<file path="src/rtl/bram_pkg.sv">
// Shared types for the BRAM stream reader.
package bram_pkg;

  typedef enum logic [1:0] {
    IDLE  = 2'd0,
    RUN   = 2'd1,
    DRAIN = 2'd2
  } state_t;

endpackage

</file>
<file path="src/rtl/stream_skid2.sv">
// Two-entry fall-through buffer: a word pushed into an empty buffer is visible
// on data_out in the same cycle, so the read pipeline adds no extra stage.
module stream_skid2 #(
  parameter int data_width = 16
) (
  input  logic                  clk,
  input  logic                  rst,
  input  logic                  push,
  input  logic [data_width-1:0] data_in,
  input  logic                  last_in,
  input  logic                  pop,
  output logic [data_width-1:0] data_out,
  output logic                  last_out,
  output logic                  valid,
  output logic [1:0]            count
);

  logic [data_width-1:0] mem_q [2];
  logic                  last_q [2];
  logic                  wr_q;
  logic                  rd_q;
  logic [1:0]            count_q;
  logic                  pop_ok;

  assign valid  = (count_q != 2'd0) || push;
  assign pop_ok = pop && valid;
  assign count  = count_q;

  always_comb begin
    data_out = '0;
    last_out = 1'b0;
    if (count_q == 2'd0) begin
      if (push) begin
        data_out = data_in;
        last_out = last_in;
      end
    end else begin
      data_out = mem_q[rd_q];
      last_out = last_q[rd_q];
    end
  end

  // Pointers advance together on a bypassed push+pop, keeping wr == rd when empty.
  always_ff @(posedge clk or posedge rst) begin
    if (rst) begin
      mem_q[0]  <= '0;
      mem_q[1]  <= '0;
      last_q[0] <= 1'b0;
      last_q[1] <= 1'b0;
      wr_q      <= 1'b0;
      rd_q      <= 1'b0;
      count_q   <= 2'd0;
    end else begin
      if (push) begin
        mem_q[wr_q]  <= data_in;
        last_q[wr_q] <= last_in;
        wr_q         <= ~wr_q;
      end
      if (pop_ok) begin
        rd_q <= ~rd_q;
      end
      count_q <= count_q + {1'b0, push} - {1'b0, pop_ok};
    end
  end

endmodule

</file>
<file path="src/rtl/bram_stream_reader.sv">
// Streams a burst of BRAM words onto a valid/ready interface.
// state | meaning: IDLE wait for start; RUN issue reads and deliver; DRAIN done pulse
module bram_stream_reader
  import bram_pkg::*;
#(
  parameter int addr_width = 8,
  parameter int data_width = 16
) (
  input  logic                  clk,
  input  logic                  rst,
  input  logic                  start,
  input  logic [addr_width-1:0] base_addr,
  input  logic [addr_width:0]   length,
  output logic [addr_width-1:0] raddr,
  input  logic [data_width-1:0] rdata,
  output logic                  out_valid,
  input  logic                  out_ready,
  output logic [data_width-1:0] out_data,
  output logic                  out_last,
  output logic                  busy,
  output logic                  done
);

  localparam logic [addr_width:0]   CNT_ZERO = '0;
  localparam logic [addr_width:0]   CNT_ONE  = {{addr_width{1'b0}}, 1'b1};
  localparam logic [addr_width-1:0] ADDR_ONE = {{(addr_width-1){1'b0}}, 1'b1};

  state_t                state_q, state_d;
  logic [addr_width-1:0] addr_q, addr_d;
  logic [addr_width:0]   issue_q, issue_d;
  logic [addr_width:0]   deliver_q, deliver_d;
  logic                  infl_q, infl_d;
  logic                  infl_last_q, infl_last_d;
  logic [addr_width-1:0] raddr_q;
  logic                  issue;
  logic                  pop;
  logic [1:0]            buf_count;
  logic                  buf_valid;
  logic [2:0]            occ;

  stream_skid2 #(.data_width(data_width)) u_skid (
    .clk      (clk),
    .rst      (rst),
    .push     (infl_q),
    .data_in  (rdata),
    .last_in  (infl_last_q),
    .pop      (pop),
    .data_out (out_data),
    .last_out (out_last),
    .valid    (buf_valid),
    .count    (buf_count)
  );

  assign out_valid = buf_valid;
  assign pop       = buf_valid && out_ready;
  assign occ       = {1'b0, buf_count} + {2'b00, infl_q};
  assign raddr     = issue ? addr_q : raddr_q;
  assign busy      = (state_q != IDLE);
  assign done      = (state_q == DRAIN);

  always_comb begin
    state_d     = state_q;
    addr_d      = addr_q;
    issue_d     = issue_q;
    deliver_d   = deliver_q;
    issue       = 1'b0;
    infl_last_d = 1'b0;
    case (state_q)
      IDLE: begin
        if (start) begin
          addr_d    = base_addr;
          issue_d   = length;
          deliver_d = length;
          state_d   = (length == CNT_ZERO) ? DRAIN : RUN;
        end
      end
      RUN: begin
        // Occupancy after this cycle must leave room for the word a new read returns.
        if ((issue_q != CNT_ZERO) && (occ <= (3'd1 + {2'b00, pop}))) begin
          issue       = 1'b1;
          addr_d      = addr_q + ADDR_ONE;
          issue_d     = issue_q - CNT_ONE;
          infl_last_d = (issue_q == CNT_ONE);
        end
        if (pop) begin
          deliver_d = deliver_q - CNT_ONE;
          if (deliver_q == CNT_ONE) begin
            state_d = DRAIN;
          end
        end
      end
      DRAIN:   state_d = IDLE;
      default: state_d = IDLE;
    endcase
    infl_d = issue;
  end

  always_ff @(posedge clk or posedge rst) begin
    if (rst) begin
      state_q     <= IDLE;
      addr_q      <= '0;
      issue_q     <= '0;
      deliver_q   <= '0;
      infl_q      <= 1'b0;
      infl_last_q <= 1'b0;
      raddr_q     <= '0;
    end else begin
      state_q     <= state_d;
      addr_q      <= addr_d;
      issue_q     <= issue_d;
      deliver_q   <= deliver_d;
      infl_q      <= infl_d;
      infl_last_q <= infl_last_d;
      raddr_q     <= raddr;
    end
  end

endmodule

</file>
<file path="config.mk">
export PLATFORM = asap7
export DESIGN_NAME = bram_stream_reader
export DESIGN_NICKNAME = d
export VERILOG_FILES = /design/src/rtl/bram_pkg.sv /design/src/rtl/stream_skid2.sv /design/src/rtl/bram_stream_reader.sv
export SDC_FILE = /design/constraint.sdc
export NUM_CORES = 1
export LEC_CHECK = 0
export ABC_AREA = 1
export BUFFER_PORTS_ARGS = -buffer_cell BUFx2_ASAP7_75t_R
export CAP_MARGIN = 5
export CORE_MARGIN = 1
export CORE_UTILIZATION = 50
export CORNER = BC
export DETAILED_ROUTE_END_ITERATION = 8
export HOLD_SLACK_MARGIN = 12.0
export PLACE_DENSITY = 0.72
export SLEW_MARGIN = 20
export SYNTH_ARGS = -nofsm -noshare
export SYNTH_HDL_FRONTEND = slang
export SYNTH_SLANG_ARGS = --single-unit
</file>
<file path="constraint.sdc">
# times in ps, capacitances in fF
create_clock -name clk -period 290 [get_ports clk]
set_input_delay 72.5 -clock clk [delete_from_list [all_inputs] [get_ports clk]]
set_output_delay 72.5 -clock clk [all_outputs]
set_load 3 [all_outputs]
</file>
**Word-level counts from Yosys, hierarchy flattened**

Cells that the tools add are included.

- Output and inout bits: 28
- Register bits: 76
- Word-level logic and storage cells: 86
- Input port bits: 37

- Bitwise logic cells: 4
- Reduce and logical (&&, ||, !) cells: 15
- Muxes and demuxes: 34
- $lt $le $gt $ge: 4
- $add $sub $neg: 7
- Equality and inequality tests: 8

Operators by type and width:

| kind | number |
|---|---|
| 2-to-1 mux 16 bit | 6 |
| case mux 9 bit (2 select lines) | 2 |
| bitwise mux 32 bit | 1 |
| 2-to-1 mux 9 bit | 3 |
| 2-to-1 mux 8 bit | 3 |
| equality test 9 x 1 -> 1 bit, second input constant | 2 |
| subtractor 9 x 1 -> 9 bit, second input constant | 2 |
| demux 16 bit (select 1 bit) | 1 |
| case mux 8 bit (2 select lines) | 1 |
| 2-to-1 mux 1 bit | 10 |
| logical NOT 9 bit | 1 |
| AND reduction 3 bit | 3 |
| nonzero test 9 bit | 1 |
| adder 8 x 1 -> 8 bit, second input constant | 1 |
| 2-to-1 mux 2 bit | 4 |
| inequality test 2 bit, second input constant | 4 |
| nonzero test 2 bit | 3 |
| >= comparator 2 bit, second input constant | 2 |
| logical AND 1 bit | 4 |
| logical NOT 2 bit | 2 |
| inverter 1 -> 2 bit | 2 |
| case mux 2 bit (2 select lines) | 1 |
| adder 2 x 1 -> 3 bit | 1 |
| <= comparator 3 x 2 -> 1 bit | 1 |
| other kinds (10) | 11 |

**Logic depth before layout (Yosys ltp)**

Gate-level depths: netlist of the first run.

- Word-level depth: 9
- Depth in mapped cells: 9
- Mapped depth without buffers: 8

**Cells and area by module**

A second synthesis of the first run with hierarchy kept.

- Cells, all modules: 484
- Area total of the unflattened synthesis: 68.876 µm²

Modules (own cells, without submodules):

| module | seq. area each (µm²) | times used | cells an instance | area an instance (µm²) |
|---|---|---|---|---|
| bram_stream_reader | 14.405 | 1 | 292 | 39.628 |
| stream_skid2 | 14.405 | 1 | 192 | 29.247 |

**Worst setup path after synthesis of the first run**

Ideal clock, no wire load.

- Path kind: register to output
- Start: register issue_q[0]
- End: output port raddr[6]
- Stages on the path, launching flop included: 9
- Data required time: 217.5 ps
- Arrival time: 192.1 ps
- Buffers on the path: 1
- Setup slack: 25.4 ps
- Cells stage by stage: DFFASRHQNx1 NAND2x2 NOR2x2 NAND2x2 OAI21x1 NOR2x2 BUFx12f NOR2x1 AO21x2

- Cells in the longest elaborated chain, start to end: 5

Ends and longest elaborated chain:

| element | line | RTL |
|---|---|---|
| start, declared | bram_stream_reader.sv:30 | `logic [addr_width:0] issue_q, issue_d;` |
| start signal, assigned | bram_stream_reader.sv:110 | `issue_q <= issue_d;` |
| nonzero test 9 bit | bram_stream_reader.sv:79 | `if ((issue_q != CNT_ZERO) && (occ <= (3'd1 + {2'b00, pop}))) begin` |
| logical AND 1 bit | bram_stream_reader.sv:79 |  |
| 2-to-1 mux 1 bit | bram_stream_reader.sv:79 |  |
| 2-to-1 mux 1 bit | bram_stream_reader.sv:68 | `case (state_q)` |
| via infl_d | bram_stream_reader.sv:32 | `logic infl_q, infl_d;` |
| 2-to-1 mux 8 bit | bram_stream_reader.sv:57 | `assign raddr = issue ? addr_q : raddr_q;` |
| end, declared | bram_stream_reader.sv:14 | `output logic [addr_width-1:0] raddr,` |

The timed path passes the listed nets, and every way through them passes these cells.

**Worst setup path after layout of the first run**

- Start: register issue_q[4]
- End: output port raddr[7]

- Cells in the longest elaborated chain, start to end: 5

Ends and longest elaborated chain:

| element | line |
|---|---|
| nonzero test 9 bit | bram_stream_reader.sv:79 |
| logical AND 1 bit | bram_stream_reader.sv:79 |
| 2-to-1 mux 1 bit | bram_stream_reader.sv:79 |
| 2-to-1 mux 1 bit | bram_stream_reader.sv:68 |
| 2-to-1 mux 8 bit | bram_stream_reader.sv:57 |

No other way between the ends.

==> impl_metrics.py, run 1 <==
metrics = {
    "die": {
        "die-area_um2": 187,
        "initial_utilization_pct": 50.5,
        "core_area_um2": 135,
        "die_x_um": 13.7,
        "io_pins": 65,
        "fp-row-count": 43,
        "die_y_um": 13.7,
    },
    "timing": {
        "setup_viol": 8,
        "tightest_slew_ps": 111,
        "report.final.slew_viol_count": 0,
        "hold_ws_ps": 38.0,
        "min_period_ps": 303,
        "max_slew_margin_pct": 65.3,
        "final.setup.tns_ps": -60.9,
        "timing.fmax_mhz": 3300,
        "finalCritPeriodShare_pct": 104,
        "final.setup_skew_ps": 3.55,
        "rsz0062_at_grt": "yes",
        "worst_slack_ps": -12.7,
        "hold_viol": 0,
    },
    "placed_design": {
        "io_buffers": 64,
        "pre_cts_ws_ps": 2.12,
        "place_congestion": 0.522,
        "placed_cells": 711,
        "dp_hpwl_um": 919,
    },
    "clocking": {
        "cts_buffers": 9,
        "cts_root_buf": "BUFx4",
        "insertion_delay_ps": 49,
        "clk_pin_slew_ps": 19,
        "cts.sink_count": 76,
        "cts_buffer_depth": 2,
        "htree_levels": 3,
        "cts_tree": "built",
        "cts_hold_buffers": 0,
    },
    "route": {
        "via_count": 4906,
        "wl_m4_um": 115,
        "first_iter_violations": 142,
        "routedWlPerCell_um": 1.78,
        "drc": 0,
        "drt-vias-per-instance": 6.60,
        "drtPass1Iterations": 3,
        "ant_nets": 0,
        "wl_m3_um": 668,
        "m2_length_um": 497,
        "postRouteWirelength_um": 1320,
    },
    "synthesis": {
        "synth_cell_types": 29,
        "synthCells": 494,
        "synth.top_cells.by_area": "DFFASRHQNx1 42%, NAND2x1 13%, OA21x2 6.7%",
        "synth_top_flop_cell": "DFFASRHQNx1",
        "post-synth-top-area-cell": "DFFASRHQNx1",
        "async_flop_share_pct": 100,
        "ys_seq_elements": 76,
        "netlist.area_leader.share_pct": 42.1,
        "avgSynthCellArea_um2": 0.138,
        "yosysSeqAreaShare_pct": 42.1,
        "synth_area_um2": 68.4,
        "synth_warnings": 1,
    },
    "final_layout": {
        "regArea_um2": 28.8,
        "diodes": 0,
        "drive_gt1_share_pct": 31.7,
        "nFillCells": 694,
        "final_cells": 743,
        "area_delta_synth_final_pct": 20.1,
        "nets": 689,
        "multi_input_area_um2": 35.7,
    },
    "pwr": {
        "vdd_drop_max_uv": 8380,
        "power.density_nw_per_um2": 36400,
        "p_leak_nw": 42.1,
    },
    "worst_setup_path": {
        "critPathKind": "flop to output port",
        "cp.required_ps": 218,
        "critPathTopFamily": "simple AND/OR/NAND/NOR gates",
        "end_kind": "output port",
        "cp-start-kind": "flop",
        "crit_path_max_fanout": 4,
        "worstPathCellList": "NAND2x2, NOR2x2, NAND2x2, OAI21x1, BUFx6f, NOR2x2, NOR2x1, AO21x1, BUFx3",
        "slowest_stage": "DFFASRHQNx1",
        "crit_buf_inv": 2,
        "crit_arrival_ps": 230,
        "critPathMaxStageDelay_ps": 50,
    },
    "global_route": {
        "grt.total_usage_pct": 8.96,
        "grt_pass1_wl_um": 2230,
        "grt_max_degree": 48,
        "grt_pass1_vias": 4735,
        "overflow": 0,
    },
    "outcome": {
        "outcome": "finished with violations",
        "violations": "negative setup slack",
    },
    "min_path": {
        "worst_hold_path_type": "flop to flop",
    },
    "flow_run": {
        "maxCapViolations": 0,
    },
}
==> cell usage after synthesis (2+ instances only) <==
| library cell | instances |
|---|---|
| NAND2x1 | 103 |
| DFFASRHQNx1 | 76 |
| OA21x2 | 45 |
| INVx1 | 41 |
| NOR2x1 | 37 |
| AOI21x1 | 31 |
| OAI21x1 | 22 |
| BUFx2 | 20 |
| AND3x1 | 19 |
| AO21x1 | 19 |
| AND2x2 | 18 |
| AO32x1 | 17 |
| XOR2x2 | 13 |
| NAND3x1 | 7 |
| BUFx3 | 5 |
| BUFx6f | 3 |
| NOR2x2 | 3 |
| NAND2x2 | 2 |
| NOR3x1 | 2 |
| OR4x1 | 2 |
==> routing by layer <==
metal	part of all wire, %	track usage [%]	up-vias
M1	-	-	1866
M2	38	19.9	2713
M3	51	18.6	284
M4	8.7	2.19	43
M5	3.0	3.08	0
M6	0	0	0
M7	0	0	-
==> layout by cell type, fill, tap and decap left out, drive strengths merged <==
| cell type | n |
|---|---|
| AOI21 | 31 |
| AND3 | 19 |
| NOR2 | 42 |
| OAI21 | 22 |
| OAI22 | 1 |
| AO21 | 20 |
| AND2 | 18 |
| OR4 | 2 |
| INV | 46 |
| NAND3 | 7 |
| NAND2 | 105 |
| BUF | 110 |
| AND5 | 1 |
| XOR2 | 13 |
| NOR3 | 2 |
| AND4 | 2 |
| OR2 | 1 |
| AO32 | 17 |
| OA21 | 45 |
| OR3 | 1 |
| TIEHI | 76 |
| DFFASRHQN | 76 |
==> stage by stage <==
stage	cell area, µm²	utilization (%)	power, mW
2_1_floorplan	71.6	-	2.38
3_3_place_gp	78.3	57.8	2.61
3_5_place_dp	78.3	57.8	2.63
4_1_cts	81.3	60.1	2.96
5_1_grt	82.1	60.6	3.10
6_report	82.1	60.6	2.99
==> power by group <==
group / switching [mW] / leakage (nW) / internal (mW)
combinational: 0.997 / 31.7 / 0.871
clock: 0.148 / 1.30 / 0.115
sequential: 0.175 / 9.06 / 0.682
total: 1.32 / 42.1 / 1.67
==> registers in the layout, indices dropped and copies added, names as in the netlist <==
name           cells
issue_q            9
infl_last_q        1
u_skid.mem_q      32
u_skid.count       2
raddr_q            8
u_skid.rd_q        1
u_skid.wr_q        1
state_q            2
addr_q             8
deliver_q          9
u_skid.last_q      2
infl_q             1
==> final timing paths <==
path / endpoint / slack (ps) / startpoint / depth (start not counted)
setup / recovery: raddr[7] / -13 / issue_q[4] / 9
hold / removal: raddr_q[1] / 38 / raddr_q[1] / 1
setup reg to reg: issue_q[7] / 47 / state_q[0] / 8
hold reg to reg: raddr_q[1] / 38 / raddr_q[1] / 1
max in group asynchronous: deliver_q[4] / 184 / rst / 3
min in group asynchronous: u_skid.mem_q[18] / 38 / rst / 2
==> repair_timing <==
action                                  4_1_cts  5_1_grt
endpoints found under the setup margin       26       16
setup buffers                                10        5
cloned                                        2        0
pin swaps                                     9       11
resized for setup                             9       12
==> cells by family (layout without fill, tap and decap cells) <==
| group | count (synthesis) | after routing | synth area share [%] |
|---|---|---|---|
| XOR/XNOR | 13 | 13 | 3.05 |
| AND/OR/NAND/NOR | 198 | 200 | 26.9 |
| buffers and inverters | 70 | 156 | 6.42 |
| AO/OA/AOI/OAI | 136 | 136 | 21.5 |
| other | 1 | 76 | 0.0640 |
| flip-flops | 76 | 76 | 42.1 |
==> layout make-up <==
type | count | area share [%]
timing repair buffer | 99 | 10.1
inverter | 41 | 2.26
clock inverter | 5 | 0.515
sequential | 76 | 35.1
tie | 76 | 4.05
clock buffer | 11 | 1.55
tap | 86 | 3.05
multi-input combinational | 349 | 43.4
Power figures use the tool's default switching activity.
==> run 2, diff against run 1 <==
- CORE_ASPECT_RATIO: default -> 1.4
==> run 2 against run 1 <==
  * Sequential cell count did not move
  * Fmax is 0.54% lower
  * Setup slack lost 1.6 ps
  * Final area rose by 1.2%
  * Cell count increased by 2.4%
  * Sequential power grew 0.6%
  * Wire length increased by 1.1%
  * The run still ends with negative setup slack unresolved
==> impl_metrics.py, run 2 (synthesis results as in run 1) <==
metrics = {
    "die": {
        "fp-row-count": 50,
        "core_area_um2": 133,
        "die-area_um2": 188,
        "die_x_um": 11.9,
        "die_y_um": 15.8,
        "initial_utilization_pct": 51.5,
        "io_pins": 65,
    },
    "worst_setup_path": {
        "r2r-start": "state_q[0]",
        "cp-start-kind": "flop",
        "critPathKind": "flop to output port",
        "cp.required_ps": 218,
        "crit_path_max_fanout": 7,
        "startpoint": "issue_q[3]",
        "crit_arrival_ps": 232,
        "end_kind": "output port",
    },
    "global_route": {
        "grt.total_usage_pct": 9.01,
        "overflow": 0,
        "grt_max_degree": 35,
        "grt_pass1_wl_um": 2190,
        "grt_pass1_vias": 4758,
    },
    "final_layout": {
        "design_area_um2": 83.1,
        "diodes": 0,
        "largest_reg_flops": 32,
        "final_common_cell": "NAND2x1",
        "nFillCells": 728,
        "mostFrequentLayoutCells": "101 x NAND2x1, 76 x DFFASRHQNx1, 76 x TIEHIx1, 55 x BUFx2, 45 x OA21x2",
        "final_cells": 761,
        "regMostFlops": "u_skid.mem_q",
        "reg_top3": "u_skid.mem_q (32), deliver_q (9), issue_q (9)",
        "drive_gt1_share_pct": 32.2,
        "nets": 693,
        "area_delta_synth_final_pct": 21.6,
    },
    "clocking": {
        "cts.sink_count": 76,
        "cts_root_buf": "BUFx4",
        "cts_buffers": 9,
        "htree_levels": 3,
        "cts_tree": "built",
        "cts_hold_buffers": 0,
        "clk_pin_slew_ps": 19,
        "insertion_delay_ps": 48,
        "cts_buffer_depth": 2,
    },
    "pwr": {
        "power.density_nw_per_um2": 36600,
        "vdd_drop_max_uv": 11900,
        "p_leak_nw": 42.4,
        "power_mw": 3.04,
    },
    "timing": {
        "max_slew_margin_pct": 62.0,
        "final.setup.tns_ps": -99.9,
        "min_period_ps": 304,
        "worst_slack_ps": -14.3,
        "setup_viol": 8,
        "timing.fmax_mhz": 3290,
        "rsz0062_at_grt": "yes",
        "hold_viol": 0,
        "finalCritPeriodShare_pct": 105,
        "report.final.slew_viol_count": 0,
        "final.setup_skew_ps": 3.13,
        "tightest_slew_ps": 122,
    },
    "min_path": {
        "worst_hold_path_type": "flop to flop",
        "hp-start": "raddr_q[1]",
    },
    "route": {
        "drt-vias-per-instance": 6.36,
        "routedWlPerCell_um": 1.76,
        "drtPass1Iterations": 2,
        "postRouteWirelength_um": 1340,
        "via_count": 4839,
        "ant_nets": 0,
        "first_iter_violations": 98,
        "drc": 0,
    },
    "placed_design": {
        "placed_cells": 725,
        "dp_hpwl_um": 964,
        "io_buffers": 64,
        "place_congestion": 0.526,
        "dpl_cell_area_um2": 78.5,
    },
    "flow_run": {
        "maxCapViolations": 0,
    },
    "outcome": {
        "violations": "negative setup slack",
        "outcome": "finished with violations",
    },
}
-- run 2: changes by cell type in the layout (fill, tap and decap cells not counted), sizes merged --
cell / change
BUF: +6
NOR2: -2
-- run 2: where the power goes --
part	total (mW)	leakage (nW)	switching [mW]	internal, mW
clock	0.261	1.27	0.149	0.112
combinational	1.92	32.1	1.00	0.915
sequential	0.861	9.06	0.180	0.681
-- run 2: metal layers --
layer,share of wire [%],vias up,wire (µm),track usage (%)
M7,0,-,0,0
M6,0,0,0,0
M5,3.7,0,50,3.22
M4,7.5,44,100,1.89
M3,54,230,726,19.8
M2,34,2693,458,18.8
M1,-,1872,-,-
-- run 2: cell type report --
class / count / area [µm²] / share of cell area [%]
clock buffers: 11 / 1.22 / 1.47
clock inverters: 5 / 0.423 / 0.509
inverters: 41 / 1.84 / 2.21
multi-input cells: 347 / 35.5 / 42.8
flip-flops and latches: 76 / 28.8 / 34.7
well taps: 100 / 2.92 / 3.51
tie cells: 76 / 3.32 / 4.00
repair buffers: 105 / 9.04 / 10.9
-- run 2: what timing repair did --
item / in CTS / in global routing
gates resized for setup: 15 / 16
setup buffers: 9 / 11
setup endpoints to repair: 25 / 22
pin swaps: 4 / 10
gates cloned: 0 / 0
-- run 2: path summary, 6_finish.rpt --
path                                     to  slack (ps)  cells past startpoint
max in group asynchronous       u_skid.wr_q         176                      3
max reg2reg                    deliver_q[0]          55                      8
min reg2reg                      raddr_q[1]          39                      1
min in group asynchronous  u_skid.mem_q[18]          40                      2
max                                raddr[5]         -14                      9
min                              raddr_q[1]          39                      1
-- run 2: worst max-delay path, stage by stage (launching register included) --
cell and delay, ps:
DFFASRHQNx1 50, NAND2x1 18, NOR2x2 14, NAND2x2 10, OAI21x1 13, NOR2x2 15, BUFx6f 18, NOR2x1 8
AO21x1 19, BUFx3 16
-- run 2: per-stage QoR --
| step | setup WS, ps | util [%] | hold WS (ps) |
|---|---|---|---|
| global route | -21.7 | 62.6 | 36.9 |
| floorplan | 25.4 | - | 40.2 |
| global placement | 4.45 | 59.2 | 37.9 |
| finish | -14.3 | 62.6 | 38.6 |
| CTS | -17.4 | 61.5 | 38.2 |
| detailed placement | 1.92 | 59.2 | 38.4 |
==> run 3, diff against run 2 <==
--- a/constraint.sdc
+++ b/constraint.sdc
@@ -4,2 +4,2 @@
 set_output_delay 72.5 -clock clk [all_outputs]
-set_load 3 [all_outputs]
+set_load 2 [all_outputs]
==> run 3 against run 2 <==
  * Register-to-register slack is essentially flat
  * Largest power group unchanged
  * Sequential cell count stayed put
  * Critical path depth down 1
  * Clock skew grew 0.61 ps
  * Critical endpoint is now raddr[3]
  * The run still ends with negative setup slack unresolved
  * Worst hold slack barely moved
  * Sequential power about the same
  * Global-route usage is 0.073 points higher
  * Die area is the same
  * Non-clock buffer count decreased by 2
  * Via count is 0.12% higher
==> impl_metrics.py, run 3 (synthesis results as in run 1) <==
metrics = {
    "outcome": {
        "outcome": "finished with violations",
        "violations": "negative setup slack",
    },
    "route": {
        "drc": 0,
        "drt-vias-per-instance": 6.38,
        "routedWlPerCell_um": 1.77,
        "ant_nets": 0,
        "drtPass1Iterations": 3,
        "first_iter_violations": 91,
        "postRouteWirelength_um": 1350,
        "via_count": 4845,
    },
    "placed_design": {
        "placed_cells": 724,
        "pre_cts_ws_ps": 2.48,
        "dpl_cell_area_um2": 78.5,
        "io_buffers": 64,
        "place_congestion": 0.532,
        "dp_hpwl_um": 942,
    },
    "die": {
        "fp-row-count": 50,
        "io_pins": 65,
        "die_x_um": 11.9,
        "initial_utilization_pct": 51.5,
        "die_y_um": 15.8,
        "core_area_um2": 133,
        "die-area_um2": 188,
    },
    "final_layout": {
        "reg_top3": "u_skid.mem_q (32), deliver_q (9), issue_q (9)",
        "regMostFlops": "u_skid.mem_q",
        "drive_gt1_share_pct": 31.7,
        "area_delta_synth_final_pct": 20.9,
        "largest_reg_flops": 32,
        "final_common_cell": "NAND2x1",
        "nets": 692,
        "mostFrequentLayoutCells": "101 x NAND2x1, 76 x DFFASRHQNx1, 76 x TIEHIx1, 52 x BUFx2, 46 x BUFx3",
        "final_cells": 759,
        "design_area_um2": 82.7,
        "utilization_pct": 62.3,
        "diodes": 0,
    },
    "worst_setup_path": {
        "r2r-start": "u_skid.count[0]",
        "cp.required_ps": 218,
        "crit_path_max_fanout": 8,
        "rrSetupSlack_ps": 55,
        "crit_arrival_ps": 229,
        "critPathKind": "flop to output port",
        "cp-start-kind": "flop",
        "startpoint": "issue_q[1]",
        "r2r_cells": 9,
        "end_kind": "output port",
    },
    "timing": {
        "hold_ws_ps": 38.6,
        "report.final.slew_viol_count": 0,
        "final.setup_skew_ps": 3.74,
        "worst_slack_ps": -11.4,
        "timing.fmax_mhz": 3320,
        "hold_viol": 0,
        "min_period_ps": 301,
        "setup_viol": 8,
        "final.setup.tns_ps": -73.5,
        "rsz0062_at_grt": "yes",
        "max_slew_margin_pct": 62.8,
        "tightest_slew_ps": 119,
        "finalCritPeriodShare_pct": 104,
    },
    "pwr": {
        "power.density_nw_per_um2": 35800,
        "power_mw": 2.96,
        "vdd_drop_max_uv": 14300,
        "p_leak_nw": 42.1,
    },
    "clocking": {
        "cts_tree": "built",
        "cts_hold_buffers": 0,
        "clk_pin_slew_ps": 20,
        "cts_buffers": 9,
        "cts.sink_count": 76,
        "htree_levels": 3,
        "insertion_delay_ps": 48,
        "cts_buffer_depth": 2,
        "cts_root_buf": "BUFx4",
    },
    "min_path": {
        "worst_hold_path_type": "input port to async pin",
    },
    "global_route": {
        "grt_max_degree": 35,
        "grt.total_usage_pct": 9.08,
        "grt_pass1_wl_um": 2200,
        "overflow": 0,
        "grt_pass1_vias": 4737,
    },
    "flow_run": {
        "maxCapViolations": 0,
    },
}
==> run 3: cell types whose count changed in the layout (fill, tap and decap cells not counted), moves of 2 or more <==
cell,before,now
BUFx2,55,52
NOR2x2,5,3
NOR2x1,35,38
BUFx6f,8,4
BUFx3,42,46
INVx4,2,0
==> run 3: area by class of cell <==
type                    count  area (µm²)
repair buffers            103        8.66
well taps                 100        2.92
clock inverters             5       0.423
flip-flops and latches     76        28.8
multi-input cells         348        35.5
fillers                   756        50.0
tie cells                  76        3.32
clock buffers              10        1.15
inverters                  41        1.85
==> run 3: final timing paths <==
| check | to |
|---|---|
| worst min register to register | raddr_q[1] |
| worst max register to register | deliver_q[7] |
| max in group asynchronous | addr_q[6] |
| worst min-delay path | u_skid.mem_q[18] |
| min in group clk | u_skid.mem_q[8] |
| worst max-delay path | raddr[3] |
==> run 3: routing by layer <==
| metal | GRT usage [%] | up-vias | routed length, µm |
|---|---|---|---|
| M1 | - | 1870 | - |
| M2 | 18.9 | 2718 | 470 |
| M3 | 19.7 | 219 | 721 |
| M4 | 2.83 | 38 | 111 |
| M5 | 2.76 | 0 | 43 |
| M6 | 0 | 0 | 0 |
| M7 | 0 | - | 0 |
==> run 3: power breakdown <==
group	total, mW	switching [mW]	internal (mW)	leakage, nW
clock	0.258	0.149	0.108	1.22
combinational	1.84	0.953	0.887	31.9
sequential	0.859	0.178	0.681	9.06
total	2.96	1.28	1.68	42.1
==> run 3: worst max-delay path: stages (launching register included) <==
cell and delay [ps]:
DFFASRHQNx1 51, NAND2x2 17, NOR2x2 13, NAND2x2 12, OAI21x1 15, NOR2x2 22, NOR2x1 14, AO21x1 20
BUFx3 15
==> run 3: repair_timing <==
item,4_1_cts,5_1_grt
pin swaps,6,4
gates cloned,1,0
setup buffers,12,7
endpoints found under the setup margin,25,22
resized for setup,14,13
